## config.mk

```make
export PLATFORM = asap7
export DESIGN_NAME = dual_fetch_queue_flat
export DESIGN_NICKNAME = d
export VERILOG_FILES = /design/src/rtl/dual_fetch_queue_if.sv /design/src/rtl/dual_fetch_queue.sv /design/src/flat_wrapper.sv
export SDC_FILE = /design/constraint.sdc
export NUM_CORES = 1
export LEC_CHECK = 0
export ABC_CLOCK_PERIOD_IN_PS = 945
export BUFFER_PORTS_ARGS = -buffer_cell BUFx4_ASAP7_75t_R
export CAP_MARGIN = 20
export CORE_ASPECT_RATIO = 1.75
export CORE_MARGIN = 2.5
export CORE_UTILIZATION = 30
export CORNER = WC
export DETAILED_ROUTE_END_ITERATION = 8
export GPL_ROUTABILITY_DRIVEN = 1
export GPL_TIMING_DRIVEN = 0
export MAX_ROUTING_LAYER = M5
export PLACE_DENSITY_LB_ADDON = 0.2
export SLEW_MARGIN = 5
export SYNTH_ARGS = -nofsm -noshare
export SYNTH_HDL_FRONTEND = slang
export SYNTH_SLANG_ARGS = --single-unit
```

## constraint.sdc

```tcl
# times in ps, capacitances in fF
create_clock -name clk -period 945 [get_ports clk]
set_input_delay 141.75 -clock clk [delete_from_list [all_inputs] [get_ports clk]]
set_output_delay 141.75 -clock clk [all_outputs]
set_load 1 [all_outputs]
```

## src/rtl/dual_fetch_queue_if.sv

```systemverilog
// ---------------------------------------------------------------------------
// dual_fetch_queue_if
// Groups every handshake and bus signal of the dual fetch queue.
//   next-PC side : pcF1, pcF2 (slot A/B fetch PCs), flush (redirect), fetch_hold
//   imem request : imem_req_valid, imem_req_ready, imem_req_addr0/1
//   imem response: imem_rsp_valid, imem_rsp_data0/1 (in order, never stalled)
//   decode side  : out_valid, out_ready, out_pcA/out_instA, out_pcB/out_instB
//   status       : err_spurious (sticky)
// modport slave is used by the queue itself; modport master by its environment.
// ---------------------------------------------------------------------------
interface dual_fetch_queue_if;
   logic [31:0] pcF1;
   logic [31:0] pcF2;
   logic        flush;
   logic        fetch_hold;
   logic        imem_req_valid;
   logic        imem_req_ready;
   logic [31:0] imem_req_addr0;
   logic [31:0] imem_req_addr1;
   logic        imem_rsp_valid;
   logic [31:0] imem_rsp_data0;
   logic [31:0] imem_rsp_data1;
   logic        out_valid;
   logic        out_ready;
   logic [31:0] out_pcA;
   logic [31:0] out_instA;
   logic [31:0] out_pcB;
   logic [31:0] out_instB;
   logic        err_spurious;

   modport slave (
      input  pcF1, pcF2, flush, imem_req_ready, imem_rsp_valid,
             imem_rsp_data0, imem_rsp_data1, out_ready,
      output fetch_hold, imem_req_valid, imem_req_addr0, imem_req_addr1,
             out_valid, out_pcA, out_instA, out_pcB, out_instB, err_spurious
   );

   modport master (
      output pcF1, pcF2, flush, imem_req_ready, imem_rsp_valid,
             imem_rsp_data0, imem_rsp_data1, out_ready,
      input  fetch_hold, imem_req_valid, imem_req_addr0, imem_req_addr1,
             out_valid, out_pcA, out_instA, out_pcB, out_instB, err_spurious
   );
endinterface

```

## src/rtl/dual_fetch_queue.sv

```systemverilog
// ---------------------------------------------------------------------------
// dual_fetch_queue
// Issues instruction-pair requests for the dual PC pair, tracks in-flight
// responses with a PC-tag queue, buffers returned pairs in a FIFO and presents
// the head to decode slots A/B.
// Ports:
//   clk   : clock
//   rst_n : asynchronous active-low reset
//   bus   : dual_fetch_queue_if.slave (next-PC, imem request/response,
//           decode output and sticky error signals)
// ---------------------------------------------------------------------------
module dual_fetch_queue #(
   parameter int unsigned DEPTH           = 4,
   parameter int unsigned MAX_OUTSTANDING = 2
) (
   input  logic              clk,
   input  logic              rst_n,
   dual_fetch_queue_if.slave bus
);
   localparam int unsigned PW = (DEPTH > 1) ? $clog2(DEPTH) : 1;
   localparam int unsigned TW = (MAX_OUTSTANDING > 1) ? $clog2(MAX_OUTSTANDING) : 1;
   localparam int unsigned CW = $clog2(DEPTH) + 1;
   localparam int unsigned OW = $clog2(MAX_OUTSTANDING) + 1;

   logic [31:0]   pca_q   [DEPTH];
   logic [31:0]   pcb_q   [DEPTH];
   logic [31:0]   insta_q [DEPTH];
   logic [31:0]   instb_q [DEPTH];
   logic [31:0]   tag_a_q [MAX_OUTSTANDING];
   logic [31:0]   tag_b_q [MAX_OUTSTANDING];

   logic [PW-1:0] wr_q, wr_d, rd_q, rd_d;
   logic [TW-1:0] twr_q, twr_d, trd_q, trd_d;
   logic [CW-1:0] cnt_q, cnt_d;
   logic [OW-1:0] out_q, out_d, drop_q, drop_d;
   logic          err_q, err_d;

   logic [31:0]   credit_s;
   logic          req_valid_s, fire_s, rsp_ok_s, drop_rsp_s, wr_s, pop_s;

   function automatic logic [PW-1:0] fifo_inc(input logic [PW-1:0] p);
      if (p == PW'(DEPTH - 1)) fifo_inc = {PW{1'b0}};
      else                     fifo_inc = p + PW'(1);
   endfunction

   function automatic logic [TW-1:0] tag_inc(input logic [TW-1:0] p);
      if (p == TW'(MAX_OUTSTANDING - 1)) tag_inc = {TW{1'b0}};
      else                               tag_inc = p + TW'(1);
   endfunction

   // Issue and response qualification for the current cycle.
   always_comb begin
      // Slots already promised: buffered pairs plus responses that will be kept.
      credit_s    = 32'(cnt_q) + 32'(out_q) - 32'(drop_q);
      req_valid_s = rst_n & ~bus.flush & (32'(out_q) < MAX_OUTSTANDING) & (credit_s < DEPTH);
      fire_s      = req_valid_s & bus.imem_req_ready;
      // A response with nothing outstanding is spurious and otherwise ignored.
      rsp_ok_s    = bus.imem_rsp_valid & (out_q != {OW{1'b0}});
      drop_rsp_s  = rsp_ok_s & (drop_q != {OW{1'b0}});
      pop_s       = (cnt_q != {CW{1'b0}}) & bus.out_ready & ~bus.flush;
      // Credit makes a full-FIFO write impossible unless a pop frees a slot.
      wr_s        = rsp_ok_s & ~drop_rsp_s & ~bus.flush & ((cnt_q != CW'(DEPTH)) | pop_s);
   end

   // Next-state for pointers, counters and the sticky error.
   always_comb begin
      wr_d   = wr_q;
      rd_d   = rd_q;
      twr_d  = twr_q;
      trd_d  = trd_q;
      cnt_d  = cnt_q;
      out_d  = out_q;
      drop_d = drop_q;
      if (bus.imem_rsp_valid && (out_q == {OW{1'b0}})) err_d = 1'b1;
      else                                             err_d = err_q;

      if (bus.flush) begin
         // Everything still in flight becomes a response to discard.
         wr_d   = {PW{1'b0}};
         rd_d   = {PW{1'b0}};
         twr_d  = {TW{1'b0}};
         trd_d  = {TW{1'b0}};
         cnt_d  = {CW{1'b0}};
         out_d  = out_q - OW'(rsp_ok_s);
         drop_d = out_q - OW'(rsp_ok_s);
      end else begin
         out_d = out_q + OW'(fire_s) - OW'(rsp_ok_s);
         if (drop_rsp_s) drop_d = drop_q - OW'(1);
         else            drop_d = drop_q;
         if (fire_s) twr_d = tag_inc(twr_q);
         else        twr_d = twr_q;
         if (rsp_ok_s && !drop_rsp_s) trd_d = tag_inc(trd_q);
         else                         trd_d = trd_q;
         if (wr_s) wr_d = fifo_inc(wr_q);
         else      wr_d = wr_q;
         if (pop_s) rd_d = fifo_inc(rd_q);
         else       rd_d = rd_q;
         case ({wr_s, pop_s})
            2'b10:   cnt_d = cnt_q + CW'(1);
            2'b01:   cnt_d = cnt_q - CW'(1);
            default: cnt_d = cnt_q;
         endcase
      end
   end

   // Control state registers with asynchronous reset.
   always_ff @(posedge clk or negedge rst_n) begin
      if (!rst_n) begin
         wr_q   <= {PW{1'b0}};
         rd_q   <= {PW{1'b0}};
         twr_q  <= {TW{1'b0}};
         trd_q  <= {TW{1'b0}};
         cnt_q  <= {CW{1'b0}};
         out_q  <= {OW{1'b0}};
         drop_q <= {OW{1'b0}};
         err_q  <= 1'b0;
      end else begin
         wr_q   <= wr_d;
         rd_q   <= rd_d;
         twr_q  <= twr_d;
         trd_q  <= trd_d;
         cnt_q  <= cnt_d;
         out_q  <= out_d;
         drop_q <= drop_d;
         err_q  <= err_d;
      end
   end

   // Tag and FIFO storage; validity is tracked by the counters, so no reset.
   always_ff @(posedge clk) begin
      if (fire_s) begin
         tag_a_q[twr_q] <= bus.pcF1;
         tag_b_q[twr_q] <= bus.pcF2;
      end
      if (wr_s) begin
         pca_q[wr_q]   <= tag_a_q[trd_q];
         pcb_q[wr_q]   <= tag_b_q[trd_q];
         insta_q[wr_q] <= bus.imem_rsp_data0;
         instb_q[wr_q] <= bus.imem_rsp_data1;
      end
   end

   assign bus.imem_req_valid = req_valid_s;
   assign bus.fetch_hold     = ~fire_s;
   assign bus.imem_req_addr0 = bus.pcF1;
   assign bus.imem_req_addr1 = bus.pcF2;
   assign bus.out_valid      = (cnt_q != {CW{1'b0}});
   assign bus.out_pcA        = pca_q[rd_q];
   assign bus.out_instA      = insta_q[rd_q];
   assign bus.out_pcB        = pcb_q[rd_q];
   assign bus.out_instB      = instb_q[rd_q];
   assign bus.err_spurious   = err_q;
endmodule
```

## src/flat_wrapper.sv

```systemverilog
// flat-port wrapper written by rule: the top's interface ports become plain ports
module dual_fetch_queue_flat 
#(
   parameter int unsigned DEPTH           = 4,
   parameter int unsigned MAX_OUTSTANDING = 2
)
  (clk, rst_n, bus_pcF1, bus_pcF2, bus_flush, bus_imem_req_ready, bus_imem_rsp_valid, bus_imem_rsp_data0, bus_imem_rsp_data1, bus_out_ready, bus_fetch_hold, bus_imem_req_valid, bus_imem_req_addr0, bus_imem_req_addr1, bus_out_valid, bus_out_pcA, bus_out_instA, bus_out_pcB, bus_out_instB, bus_err_spurious);
  dual_fetch_queue_if bus_i ();
  input  logic clk;
  input  logic rst_n;
  input wire logic [$bits(bus_i.pcF1)-1:0] bus_pcF1;
  input wire logic [$bits(bus_i.pcF2)-1:0] bus_pcF2;
  input wire logic [$bits(bus_i.flush)-1:0] bus_flush;
  input wire logic [$bits(bus_i.imem_req_ready)-1:0] bus_imem_req_ready;
  input wire logic [$bits(bus_i.imem_rsp_valid)-1:0] bus_imem_rsp_valid;
  input wire logic [$bits(bus_i.imem_rsp_data0)-1:0] bus_imem_rsp_data0;
  input wire logic [$bits(bus_i.imem_rsp_data1)-1:0] bus_imem_rsp_data1;
  input wire logic [$bits(bus_i.out_ready)-1:0] bus_out_ready;
  output wire logic [$bits(bus_i.fetch_hold)-1:0] bus_fetch_hold;
  output wire logic [$bits(bus_i.imem_req_valid)-1:0] bus_imem_req_valid;
  output wire logic [$bits(bus_i.imem_req_addr0)-1:0] bus_imem_req_addr0;
  output wire logic [$bits(bus_i.imem_req_addr1)-1:0] bus_imem_req_addr1;
  output wire logic [$bits(bus_i.out_valid)-1:0] bus_out_valid;
  output wire logic [$bits(bus_i.out_pcA)-1:0] bus_out_pcA;
  output wire logic [$bits(bus_i.out_instA)-1:0] bus_out_instA;
  output wire logic [$bits(bus_i.out_pcB)-1:0] bus_out_pcB;
  output wire logic [$bits(bus_i.out_instB)-1:0] bus_out_instB;
  output wire logic [$bits(bus_i.err_spurious)-1:0] bus_err_spurious;
  assign bus_i.pcF1 = bus_pcF1;
  assign bus_i.pcF2 = bus_pcF2;
  assign bus_i.flush = bus_flush;
  assign bus_i.imem_req_ready = bus_imem_req_ready;
  assign bus_i.imem_rsp_valid = bus_imem_rsp_valid;
  assign bus_i.imem_rsp_data0 = bus_imem_rsp_data0;
  assign bus_i.imem_rsp_data1 = bus_imem_rsp_data1;
  assign bus_i.out_ready = bus_out_ready;
  assign bus_fetch_hold = bus_i.fetch_hold;
  assign bus_imem_req_valid = bus_i.imem_req_valid;
  assign bus_imem_req_addr0 = bus_i.imem_req_addr0;
  assign bus_imem_req_addr1 = bus_i.imem_req_addr1;
  assign bus_out_valid = bus_i.out_valid;
  assign bus_out_pcA = bus_i.out_pcA;
  assign bus_out_instA = bus_i.out_instA;
  assign bus_out_pcB = bus_i.out_pcB;
  assign bus_out_instB = bus_i.out_instB;
  assign bus_err_spurious = bus_i.err_spurious;
  dual_fetch_queue #(.DEPTH(DEPTH), .MAX_OUTSTANDING(MAX_OUTSTANDING)) u_core (.clk(clk), .rst_n(rst_n), .bus(bus_i));
endmodule
```

* Word-level counts from Yosys, hierarchy flattened
Memory sizes are Yosys's and may differ from the RTL's.
Index checks and enable logic that the tools add are counted.
** Operators by class
- Reduce and logical (&&, ||, !) cells :: 13
- Add/sub/neg operators :: 12
- Equality and inequality tests :: 5
- Bitwise gates (word level) :: 15
- Muxes and demuxes :: 21
- Magnitude comparators :: 2
** Operators with widths (count)
- less-than comparator 32 x 3 -> 1 bit, second input constant :: 1
- subtractor 32 x 2 -> 32 bit :: 1
- 2-to-1 mux 2 bit :: 9
- nonzero test 2 bit :: 7
- bitwise AND 1 bit :: 11
- 2-to-1 mux 1 bit :: 10
- == test 2 bit, second input constant :: 3
- case mux 3 bit (2 select lines) :: 1
- nonzero test 3 bit :: 2
- adder 2 x 1 -> 2 bit, second input constant :: 2
- adder 3 x 2 -> 4 bit :: 1
- subtractor 2 x 1 -> 2 bit :: 2
- adder 3 x 1 -> 3 bit, second input constant :: 1
- 2-to-1 mux 3 bit :: 1
- inequality test 3 bit, second input constant :: 1
- inverter 1 bit :: 3
- subtractor 3 x 1 -> 3 bit, second input constant :: 1
- adder 1 bit, second input constant :: 2
- adder 2 x 1 -> 2 bit :: 1
- == test 2 x 1 -> 1 bit, second input constant :: 1
- logical AND 1 bit :: 2
- logical NOT 2 bit :: 1
- less-than comparator 2 bit, second input constant :: 1
- subtractor 2 x 1 -> 2 bit, second input constant :: 1
- 2 further kinds :: 2
** Word-level totals
- RAM bits :: 640
- Logic and storage cells :: 82
- Flip-flop bits (word level) :: 14
- Output and inout bits :: 196
- Memories kept :: 6
** Memory list
- u_core.insta_q :: words 4, bits a word 32, read ports 1, clocked after memory_dff 0, write ports 1, line dual_fetch_queue.sv:27 : logic [31:0] insta_q [DEPTH];
- u_core.instb_q :: words 4, bits a word 32, read ports 1, clocked after memory_dff 0, write ports 1, line dual_fetch_queue.sv:28 : logic [31:0] instb_q [DEPTH];
- u_core.pca_q :: words 4, bits a word 32, read ports 1, clocked after memory_dff 0, write ports 1, line dual_fetch_queue.sv:25 : logic [31:0] pca_q [DEPTH];
- u_core.pcb_q :: words 4, bits a word 32, read ports 1, clocked after memory_dff 0, write ports 1, line dual_fetch_queue.sv:26 : logic [31:0] pcb_q [DEPTH];
- u_core.tag_a_q :: words 2, bits a word 32, read ports 1, clocked after memory_dff 0, write ports 1, line dual_fetch_queue.sv:29 : logic [31:0] tag_a_q [MAX_OUTSTANDING];
- u_core.tag_b_q :: words 2, bits a word 32, read ports 1, clocked after memory_dff 0, write ports 1, line dual_fetch_queue.sv:30 : logic [31:0] tag_b_q [MAX_OUTSTANDING];

* Logic depth before layout (Yosys ltp)
Gate-level depths: netlist (run 1).
- Depth after elaboration :: 10
- Depth in mapped cells :: 11

* Least setup slack after synthesis (run 1)
Ideal clock, no wire load.
- Kind :: reg-to-output
- Start point :: reg u_core.out_q[1]
- End point :: out bus_imem_req_valid
- Buffers on the path :: 4
- Cell stages (with the launch flop) :: 11
- Slack :: 284.8 ps
- Required time :: 803.2 ps
- Data arrival time :: 518.4 ps
- Cells stage by stage :: DFFASRHQNx1 > BUFx3 > INVx1 > FAx1 > BUFx2 > INVx1 > OR3x1 > AO33x2 > BUFx12f > BUFx12f > AND2x2
** Between the ends
- Longest elaborated chain between the ends :: 4
- Elaborated cells on any way between the ends :: 6
** Ends and longest elaborated chain
- start, declared :: line dual_fetch_queue.sv:35 : logic [OW-1:0] out_q, out_d, drop_q, drop_d;
- start signal, assigned :: line dual_fetch_queue.sv:114 : out_q <= {OW{1'b0}};
- start signal, assigned :: line dual_fetch_queue.sv:123 : out_q <= out_d;
- adder 3 x 2 -> 4 bit :: line dual_fetch_queue.sv:54 : credit_s = 32'(cnt_q) + 32'(out_q) - 32'(drop_q);
- subtractor 32 x 2 -> 32 bit :: line dual_fetch_queue.sv:54
- less-than comparator 32 x 3 -> 1 bit :: line dual_fetch_queue.sv:55 : req_valid_s = rst_n & ~bus.flush & (32'(out_q) < MAX_OUTSTANDING) & (credit_s < DEPTH);
- bitwise AND 1 bit (*) :: line dual_fetch_queue.sv:55
- end, declared :: line flat_wrapper.sv:20 : output wire logic [$bits(bus_i.imem_req_valid)-1:0] bus_imem_req_valid;
Every way passes the cells marked *; elsewhere a longest branch is shown, timed or not.

* Worst setup path after layout (run 1)
Ends and elaborated chain as after synthesis.

==> flow_summary.yaml, run 1 <==
worst_setup_path:
  slowest_stage: "AO33x2"
  cp-start-kind: "flip-flop"
  critPathArrivalTime_ps: 745
  critPathRequiredTime_ps: 803
  worstSetupPathType: "flip-flop to primary output"
  cp_max_fo: 10
  r2r_setup_slack_ps: 291
  path_delay_family: "buffers and inverters"
  worstPathCellList: "BUFx3 > INVx1 > FAx1 > BUFx2 > INVx1 > OR3x1 > AO33x2 > BUFx12f > BUFx12f > AND2x2 > BUFx4"
  worst-path-buf-inv: 7
  max_stage_delay_ps: 88
  cp-end-kind: "primary output"
cells_and_area:
  nets: 3905
  syn_to_final_growth_pct: 15.8
  final_core_util_pct: 35.0
  final_cell_mix: "DFFHQNx1, AO21x1, NOR2x1"
  n_antenna_cell: 0
  n_fill_cell: 6994
  drive_above_1_share_pct: 35.0
  final_common_cell: "DFFHQNx1"
sta:
  rsz0062_at_grt: "no"
  drv_slew: 0
  setup_viol: 0
  slew_headroom_pct: 53.9
  skew_ps: 11.7
  worst_pin_slew_ps: 148
  fmax_ghz: 1.13
  finalHoldViolCount: 0
  tns_ps: 0
  fin_crit_sh_pct: 93.8
  fin_crit_ps: 886
clock_tree:
  cts_setup_buffers: 0
  clk_pin_slew_ps: 24
  clock-root-buffer: "BUFx16f"
  hold_buffers: 0
  cts_resized: 0
  clkSinkCount: 654
  cts_buffers: 37
  cts_max_level: 2
  clock_path_buffers: 3
  clk_latency_ps: 119
  cts_tree: "done"
pwr:
  p_comb_share_pct: 33.7
  p_clk_share_pct: 23.3
  cellLeakagePower_nw: 6820
  power_density_nw_per_um2: 5220
  p_int_mw: 1.89
  seqPwrFrac_pct: 43.0
  vdd_drop_max_uv: 1880
  power_switching_mw: 0.733
  p_sw_share_pct: 27.8
route:
  post_drt_wl_per_cell_um: 2.97
  num_vias: 29600
  drc: 0
  drtIter0Drc: 514
  firstDrtPassIters: 4
  ant_nets: 0
  routed_via_density: 6.95
  wirelength_mm: 12.7
synthesis:
  seq_area_frac_synth_pct: 44.0
  avgSynthCellArea_um2: 0.129
  async_reset_ff_share_pct: 2.14
  synth-main-ff-cell: "DFFHQNx1"
  synth_cell_types: 42
  synth_cells: 3390
  ys.warnings.count: 1
  synth_top_area_share_pct: 42.8
  synth_area_um2: 436
  ys_ff_latch: 654
  yosys-top-cells-area: "DFFHQNx1, AO21x1, NOR2x1, NAND2x1, OA21x2"
  yosys.area.top_type: "DFFHQNx1"
global_routing:
  grt_first_pass_wirelength_mm: 18.0
  grt_max_degree: 26
  grt_pass1_vias: 27500
  gr-total-overflow: 0
  grtUsageTotal_pct: 10.3
floorplan:
  die_x_um: 33.8
  core_um2: 1450
  start_util_pct: 30.2
  io_pins: 330
  die_area_um2: 1880
  rows: 186
  dieHeight_um: 55.4
placement:
  dp_hpwl_mm: 9.57
  io_buffers: 328
  gp_congestion: 0.607
status:
  outcome: "complete, no violations"
job:
  drv_cap: 0
worst_hold_path:
  hp-class: "input port to asynchronous set/reset pin"
-- layout make-up --
cell class                 count  area, µm²  share of cell area, %
multi-input combinational   2137        202                   39.9
sequential                   654        192                   38.0
timing repair buffer         328       33.5                   6.63
buffer                       327       30.6                   6.06
clock buffer                  59       20.3                   4.01
tap                          466       13.6                   2.69
inverter                     271       11.9                   2.35
clock inverter                 7       1.08                  0.214
tie                           14      0.612                  0.121
-- power by group through the flow --
| stage | combinational, mW | clock, mW | sequential, mW |
|---|---|---|---|
| CTS | 0.907 | 0.621 | 1.13 |
| global placement | 0.900 | 0 | 1.16 |
| finish | 0.888 | 0.614 | 1.13 |
| floorplan | 0.642 | 0 | 1.14 |
| detailed placement | 0.903 | 0 | 1.16 |
| global route | 0.949 | 0.640 | 1.15 |
-- metrics by stage --
step	hold WS [ps]	area, µm²	power (mW)	cells	setup WS (ps)
after detailed placement	96.8	484	2.06	4197	180
after global routing	19.6	505	2.73	4263	14.1
after global placement	97.2	484	2.06	4197	180
final	29.5	505	2.64	4263	58.7
after CTS	18.3	505	2.66	4263	38.8
after floorplan	95.2	437	1.79	3403	285
-- synthesized netlist by cell type (59+ instances only) --
cell type,n
DFFHQNx1,640
AO21x1,522
NOR2x1,385
NAND2x1,326
INVx1,269
OA21x2,263
BUFx2,232
OAI21x1,134
OR2x2,131
OA211x2,129
AND3x1,71
OR3x1,70
AO21x2,59
-- registers in the layout (all words and copies together) (netlist names), 3 cells and up --
name            flops
u_core.cnt_q        3
u_core.insta_q    128
u_core.instb_q    128
u_core.pca_q      128
u_core.pcb_q      128
u_core.tag_a_q     64
u_core.tag_b_q     64
-- cells by family (layout without fill, tap and decap cells) --
family	Yosys count	count (layout)	share of synthesized area [%]
AO/OA/AOI/OAI	1119	1119	25.4
XOR/XNOR	5	5	0.190
AND/OR/NAND/NOR	1012	1012	20.6
flip-flops	654	654	44.0
other	1	14	0.0100
buffers and inverters	598	992	9.74
adder cells (fa/ha/maj)	1	1	0.0468
-- worst paths after layout --
| check | startpoint | endpoint | cells past startpoint |
|---|---|---|---|
| worst max register to register | u_core.out_q[1] | u_core.tag_a_q[0][14] | 11 |
| worst max-delay path | u_core.out_q[1] | bus_imem_req_valid | 11 |
| min in group clk | bus_imem_rsp_data0[15] | u_core.insta_q[2][15] | 2 |
| worst min-delay path | rst_n | u_core.twr_q | 1 |
| max in group asynchronous | rst_n | u_core.trd_q | 1 |
| worst min register to register | u_core.instb_q[3][28] | u_core.instb_q[3][28] | 2 |
-- per-layer routing --
| layer | track usage, % | wire (µm) | share of wire (%) |
|---|---|---|---|
| M7 | - | 0 | 0 |
| M6 | - | 0 | 0 |
| M5 | 1.55 | 321 | 2.5 |
| M4 | 2.38 | 950 | 7.5 |
| M3 | 17.2 | 6450 | 51 |
| M2 | 16.9 | 4950 | 39 |
No activity file was read; power rests on OpenSTA's default activity.
==> run 2, diff against run 1 <==
- CTS_CLUSTER_DIAMETER: not set -> 30
- RECOVER_POWER: not set -> 25
==> run 2 against run 1 <==
Net effect:
- utilization decreased by 0.15 points
- global-route usage is the same
- sequential power about the same
- critical endpoint unchanged
- largest power group unchanged
==> flow_summary.yaml, run 2 (synthesis results as in run 1) <==
pwr:
  p_sw_share_pct: 27.8
  vdd_drop_max_uv: 1880
  cellLeakagePower_nw: 6740
  p_int_mw: 1.89
  p_comb_share_pct: 33.7
  p_clk_share_pct: 23.3
  power_switching_mw: 0.733
  power_density_nw_per_um2: 5230
  seqPwrFrac_pct: 43.0
sta:
  worst_pin_slew_ps: 167
  finalHoldViolCount: 0
  fin_crit_sh_pct: 94.6
  drv_slew: 0
  slew_headroom_pct: 47.7
  rsz0062_at_grt: "no"
  hold_ws_ps: 33.4
  fin_crit_ps: 894
  setup_viol: 0
  tns_ps: 0
  fmax_ghz: 1.12
  skew_ps: 11.5
placement:
  place_area_um2: 484
  dp_cells: 4197
  io_buffers: 328
  dp_hpwl_mm: 9.57
  gp_congestion: 0.607
route:
  dr_wl_m3_mm: 6.46
  wl_m2_mm: 4.96
  routed_via_density: 6.98
  firstDrtPassIters: 4
  num_vias: 29700
  drc: 0
  m4WireLength_um: 941
  ant_nets: 0
  wirelength_mm: 12.7
  drtIter0Drc: 515
  routed.top_layer: "M5"
  post_drt_wl_per_cell_um: 2.97
floorplan:
  io_pins: 330
  start_util_pct: 30.2
  rows: 186
  dieHeight_um: 55.4
  die_x_um: 33.8
  die_area_um2: 1880
  core_um2: 1450
worst_hold_path:
  hp-class: "input port to asynchronous set/reset pin"
clock_tree:
  cts_buffers: 37
  clk_latency_ps: 119
  cts_tree: "done"
  clk_pin_slew_ps: 24
  clock_path_buffers: 3
  hold_buffers: 0
  cts_max_level: 2
  clkSinkCount: 654
  clock-root-buffer: "BUFx16f"
  cts_resized: 0
  cts_setup_buffers: 0
cells_and_area:
  nets: 3905
  stdcell_area_um2: 503
  final_common_cell: "DFFHQNx1"
  drive_above_1_share_pct: 34.9
  final_cell_mix: "DFFHQNx1, AO21x1, NOR2x1"
  final_cells: 4263
  syn_to_final_growth_pct: 15.3
  n_fill_cell: 7021
  n_antenna_cell: 0
worst_setup_path:
  cp-end-kind: "primary output"
  r2r_setup_slack_ps: 284
  r2r.worst_path.cells: 11
  critPathRequiredTime_ps: 803
  r2r_start: "u_core.out_q[0]"
  worstSetupPathType: "flip-flop to primary output"
  critPathArrivalTime_ps: 752
  cp_max_fo: 10
  rr_endpoint: "u_core.tag_a_q[0][14]"
  cp-start-kind: "flip-flop"
global_routing:
  gr-total-overflow: 0
  grt_pass1_vias: 27500
  grt_max_degree: 26
  grt_first_pass_wirelength_mm: 18.0
  grtUsageTotal_pct: 10.3
status:
  outcome: "complete, no violations"
job:
  drv_cap: 0
## run 2: area by class of cell
cell class                      count  area [µm²]  share of cell area (%)
Buffer                            327        29.1                    5.78
Multi-Input combinational cell   2137         201                    40.0
Sequential cell                   654         192                    38.2
Clock inverter                      7        1.08                   0.214
Clock buffer                       59        20.3                    4.03
Inverter                          271        11.9                    2.36
Tap cell                          466        13.6                    2.70
Timing Repair Buffer              328        33.4                    6.65
Tie cell                           14       0.612                   0.122
## run 2: worst max-delay path by stage
stage	from	end	cells after the start
after floorplan	u_core.out_q[1]	bus_imem_req_valid	10
after global placement	u_core.out_q[1]	bus_imem_req_valid	11
after detailed placement	u_core.out_q[1]	bus_imem_req_valid	11
after CTS	u_core.out_q[1]	bus_imem_req_valid	11
after global routing	u_core.out_q[0]	bus_imem_req_valid	11
final	u_core.out_q[0]	bus_imem_req_valid	11
## run 2: critical path, stage by stage, from the launching register on
cell         delay (ps)
DFFASRHQNx1          85
BUFx2                58
NOR2x1               31
FAx1                 67
BUFx2                55
INVx1                34
OR3x1                48
AO33x2               89
BUFx12f              48
BUFx12f              32
AND2x2               37
BUFx4                43
## run 2: power by group through the flow
stage / Sequential, mW / Combinational (mW) / Clock, mW
2_1_floorplan: 1.14 / 0.642 / 0
3_3_place_gp: 1.16 / 0.900 / 0
3_5_place_dp: 1.16 / 0.903 / 0
4_1_cts: 1.13 / 0.907 / 0.621
5_1_grt: 1.14 / 0.947 / 0.640
6_report: 1.13 / 0.886 / 0.614
## run 2: stage by stage
step | utilization [%] | total power [mW] | setup slack, ps
floorplan | - | 1.79 | 285
global placement | 33.5 | 2.06 | 180
detailed placement | 33.5 | 2.06 | 180
CTS | 35.0 | 2.66 | 38.8
global route | 34.8 | 2.73 | 9.61
finish | 34.8 | 2.63 | 50.8
## run 2: layer usage
| metal | up-vias | GRT usage (%) |
|---|---|---|
| M1 | 11800 | - |
| M2 | 16700 | 16.9 |
| M3 | 1108 | 17.2 |
| M4 | 201 | 2.38 |
| M5 | 0 | 1.55 |
| M6 | 0 | - |
| M7 | - | - |
==> run 3, diff against run 2 <==
- PLACE_DENSITY_LB_ADDON: 0.2 -> not set
==> run 3 against run 2 <==
Net effect:
- setup slack improved by 8.0 ps
- non-clock buffer count stayed put
- sequential power hardly changed
- clock power fell by 8.0%
- sequential share of layout area up 0.19 points
- hold slack better by 5.2 ps
- cell area decreased by 0.51%
- combinational power is essentially flat
- highest routed layer unchanged
==> flow_summary.yaml, run 3 (synthesis results as in run 1) <==
status:
  outcome: "complete, no violations"
worst_setup_path:
  r2r.worst_path.cells: 11
  critPathArrivalTime_ps: 744
  cp-start-kind: "flip-flop"
  r2r_start: "u_core.out_q[0]"
  critPathRequiredTime_ps: 803
  cp_max_fo: 10
  startpoint: "u_core.out_q[0]"
  cp-end-kind: "primary output"
  worstSetupPathType: "flip-flop to primary output"
  rr_endpoint: "u_core.tag_a_q[0][15]"
  r2r_setup_slack_ps: 283
route:
  post_drt_wl_per_cell_um: 2.92
  m4WireLength_um: 996
  num_vias: 30000
  wl_m2_mm: 4.86
  firstDrtPassIters: 4
  wirelength_mm: 12.4
  drtIter0Drc: 444
  routed_via_density: 7.05
  ant_nets: 0
  dr_wl_m3_mm: 6.18
  drc: 0
sta:
  finalHoldViolCount: 0
  fmax_ghz: 1.13
  drv_slew: 0
  rsz0062_at_grt: "no"
  tns_ps: 0
  fin_crit_ps: 886
  fin_crit_sh_pct: 93.8
  slew_headroom_pct: 46.4
  skew_ps: 13.1
  worst_pin_slew_ps: 171
  setup_viol: 0
  fin_ws_ps: 58.8
job:
  drv_cap: 0
placement:
  io_buffers: 328
  dp_hpwl_mm: 9.41
  pre_cts_ws_ps: 184
  gp_congestion: 0.612
  dp_cells: 4197
floorplan:
  die_x_um: 33.8
  io_pins: 330
  rows: 186
  start_util_pct: 30.2
  die_area_um2: 1880
  dieHeight_um: 55.4
  core_um2: 1450
clock_tree:
  clock-root-buffer: "BUFx16f"
  cts_max_level: 2
  clk_pin_slew_ps: 24
  cts_tree: "done"
  clk_latency_ps: 116
  cts_setup_buffers: 0
  cts_resized: 0
  clock_path_buffers: 3
  hold_buffers: 0
  cts_buffers: 36
  clkSinkCount: 654
cells_and_area:
  final_cells: 4259
  final_cell_mix: "DFFHQNx1, AO21x1, NOR2x1"
  nets: 3904
  final_core_util_pct: 34.6
  n_antenna_cell: 0
  final_common_cell: "DFFHQNx1"
  syn_to_final_growth_pct: 14.7
  drive_above_1_share_pct: 34.9
global_routing:
  grt_pass1_vias: 27800
  grt_max_degree: 25
  grt_first_pass_wirelength_mm: 17.7
  grtUsageTotal_pct: 10.0
  gr-total-overflow: 0
pwr:
  cellLeakagePower_nw: 6690
  p_int_mw: 1.85
  seqPwrFrac_pct: 43.8
  p_clk_share_pct: 21.8
  p_comb_share_pct: 34.4
  vdd_drop_max_uv: 1890
  p_sw_share_pct: 28.1
  p_total_mw: 2.59
  power_density_nw_per_um2: 5170
  power_switching_mw: 0.727
worst_hold_path:
  hp-class: "input port to asynchronous set/reset pin"
==> run 3: final cells by class <==
| cell class | instances | area (µm²) |
|---|---|---|
| plain buffers | 327 | 29.1 |
| clock buffers | 56 | 18.2 |
| clock inverters | 6 | 0.510 |
| fillers | 6898 | 945 |
| inverters | 271 | 11.9 |
| multi-input cells | 2137 | 201 |
| flip-flops and latches | 654 | 192 |
| well taps | 466 | 13.6 |
| tie cells | 14 | 0.612 |
| repair buffers | 328 | 33.4 |
==> run 3: metrics by stage <==
step | area [µm²] | hold slack [ps]
finish | 500 | 38.6
global route | 500 | 28.0
CTS | 503 | 21.4
detailed placement | 484 | 96.8
global placement | 484 | 97.2
floorplan | 437 | 95.2
==> run 3: how the worst max path moves through the flow <==
stage / slack [ps] / to
after global routing: 26 / bus_imem_req_valid
after floorplan: 285 / bus_imem_req_valid
final: 59 / bus_imem_req_valid
after global placement: 187 / bus_imem_req_valid
after detailed placement: 184 / bus_imem_req_valid
after CTS: 51 / bus_imem_req_valid
==> run 3: routing by layer <==
layer | part of all wire, % | vias to the layer above | global-route usage, %
M1 | - | 11800 | -
M2 | 39 | 16800 | 16.9
M3 | 50 | 1261 | 16.3
M4 | 8.0 | 178 | 2.22
M5 | 3.1 | 0 | 1.76
M6 | 0 | 0 | -
M7 | 0 | - | -
==> run 3: power groups by stage <==
stage / combinational [mW] / clock (mW) / sequential, mW
after floorplan: 0.642 / 0 / 1.14
after CTS: 0.908 / 0.570 / 1.13
after global routing: 0.947 / 0.588 / 1.15
after global placement: 0.899 / 0 / 1.15
final: 0.889 / 0.565 / 1.13
after detailed placement: 0.904 / 0 / 1.16
==> run 3: worst max-delay path: stages, from the launching register on <==
cell,delay [ps]
DFFASRHQNx1,85
BUFx2,59
NOR2x1,31
FAx1,68
BUFx2,55
INVx1,34
OR3x1,48
AO33x2,92
BUFx12f,49
BUFx12f,31
AND2x2,31
BUFx4,42
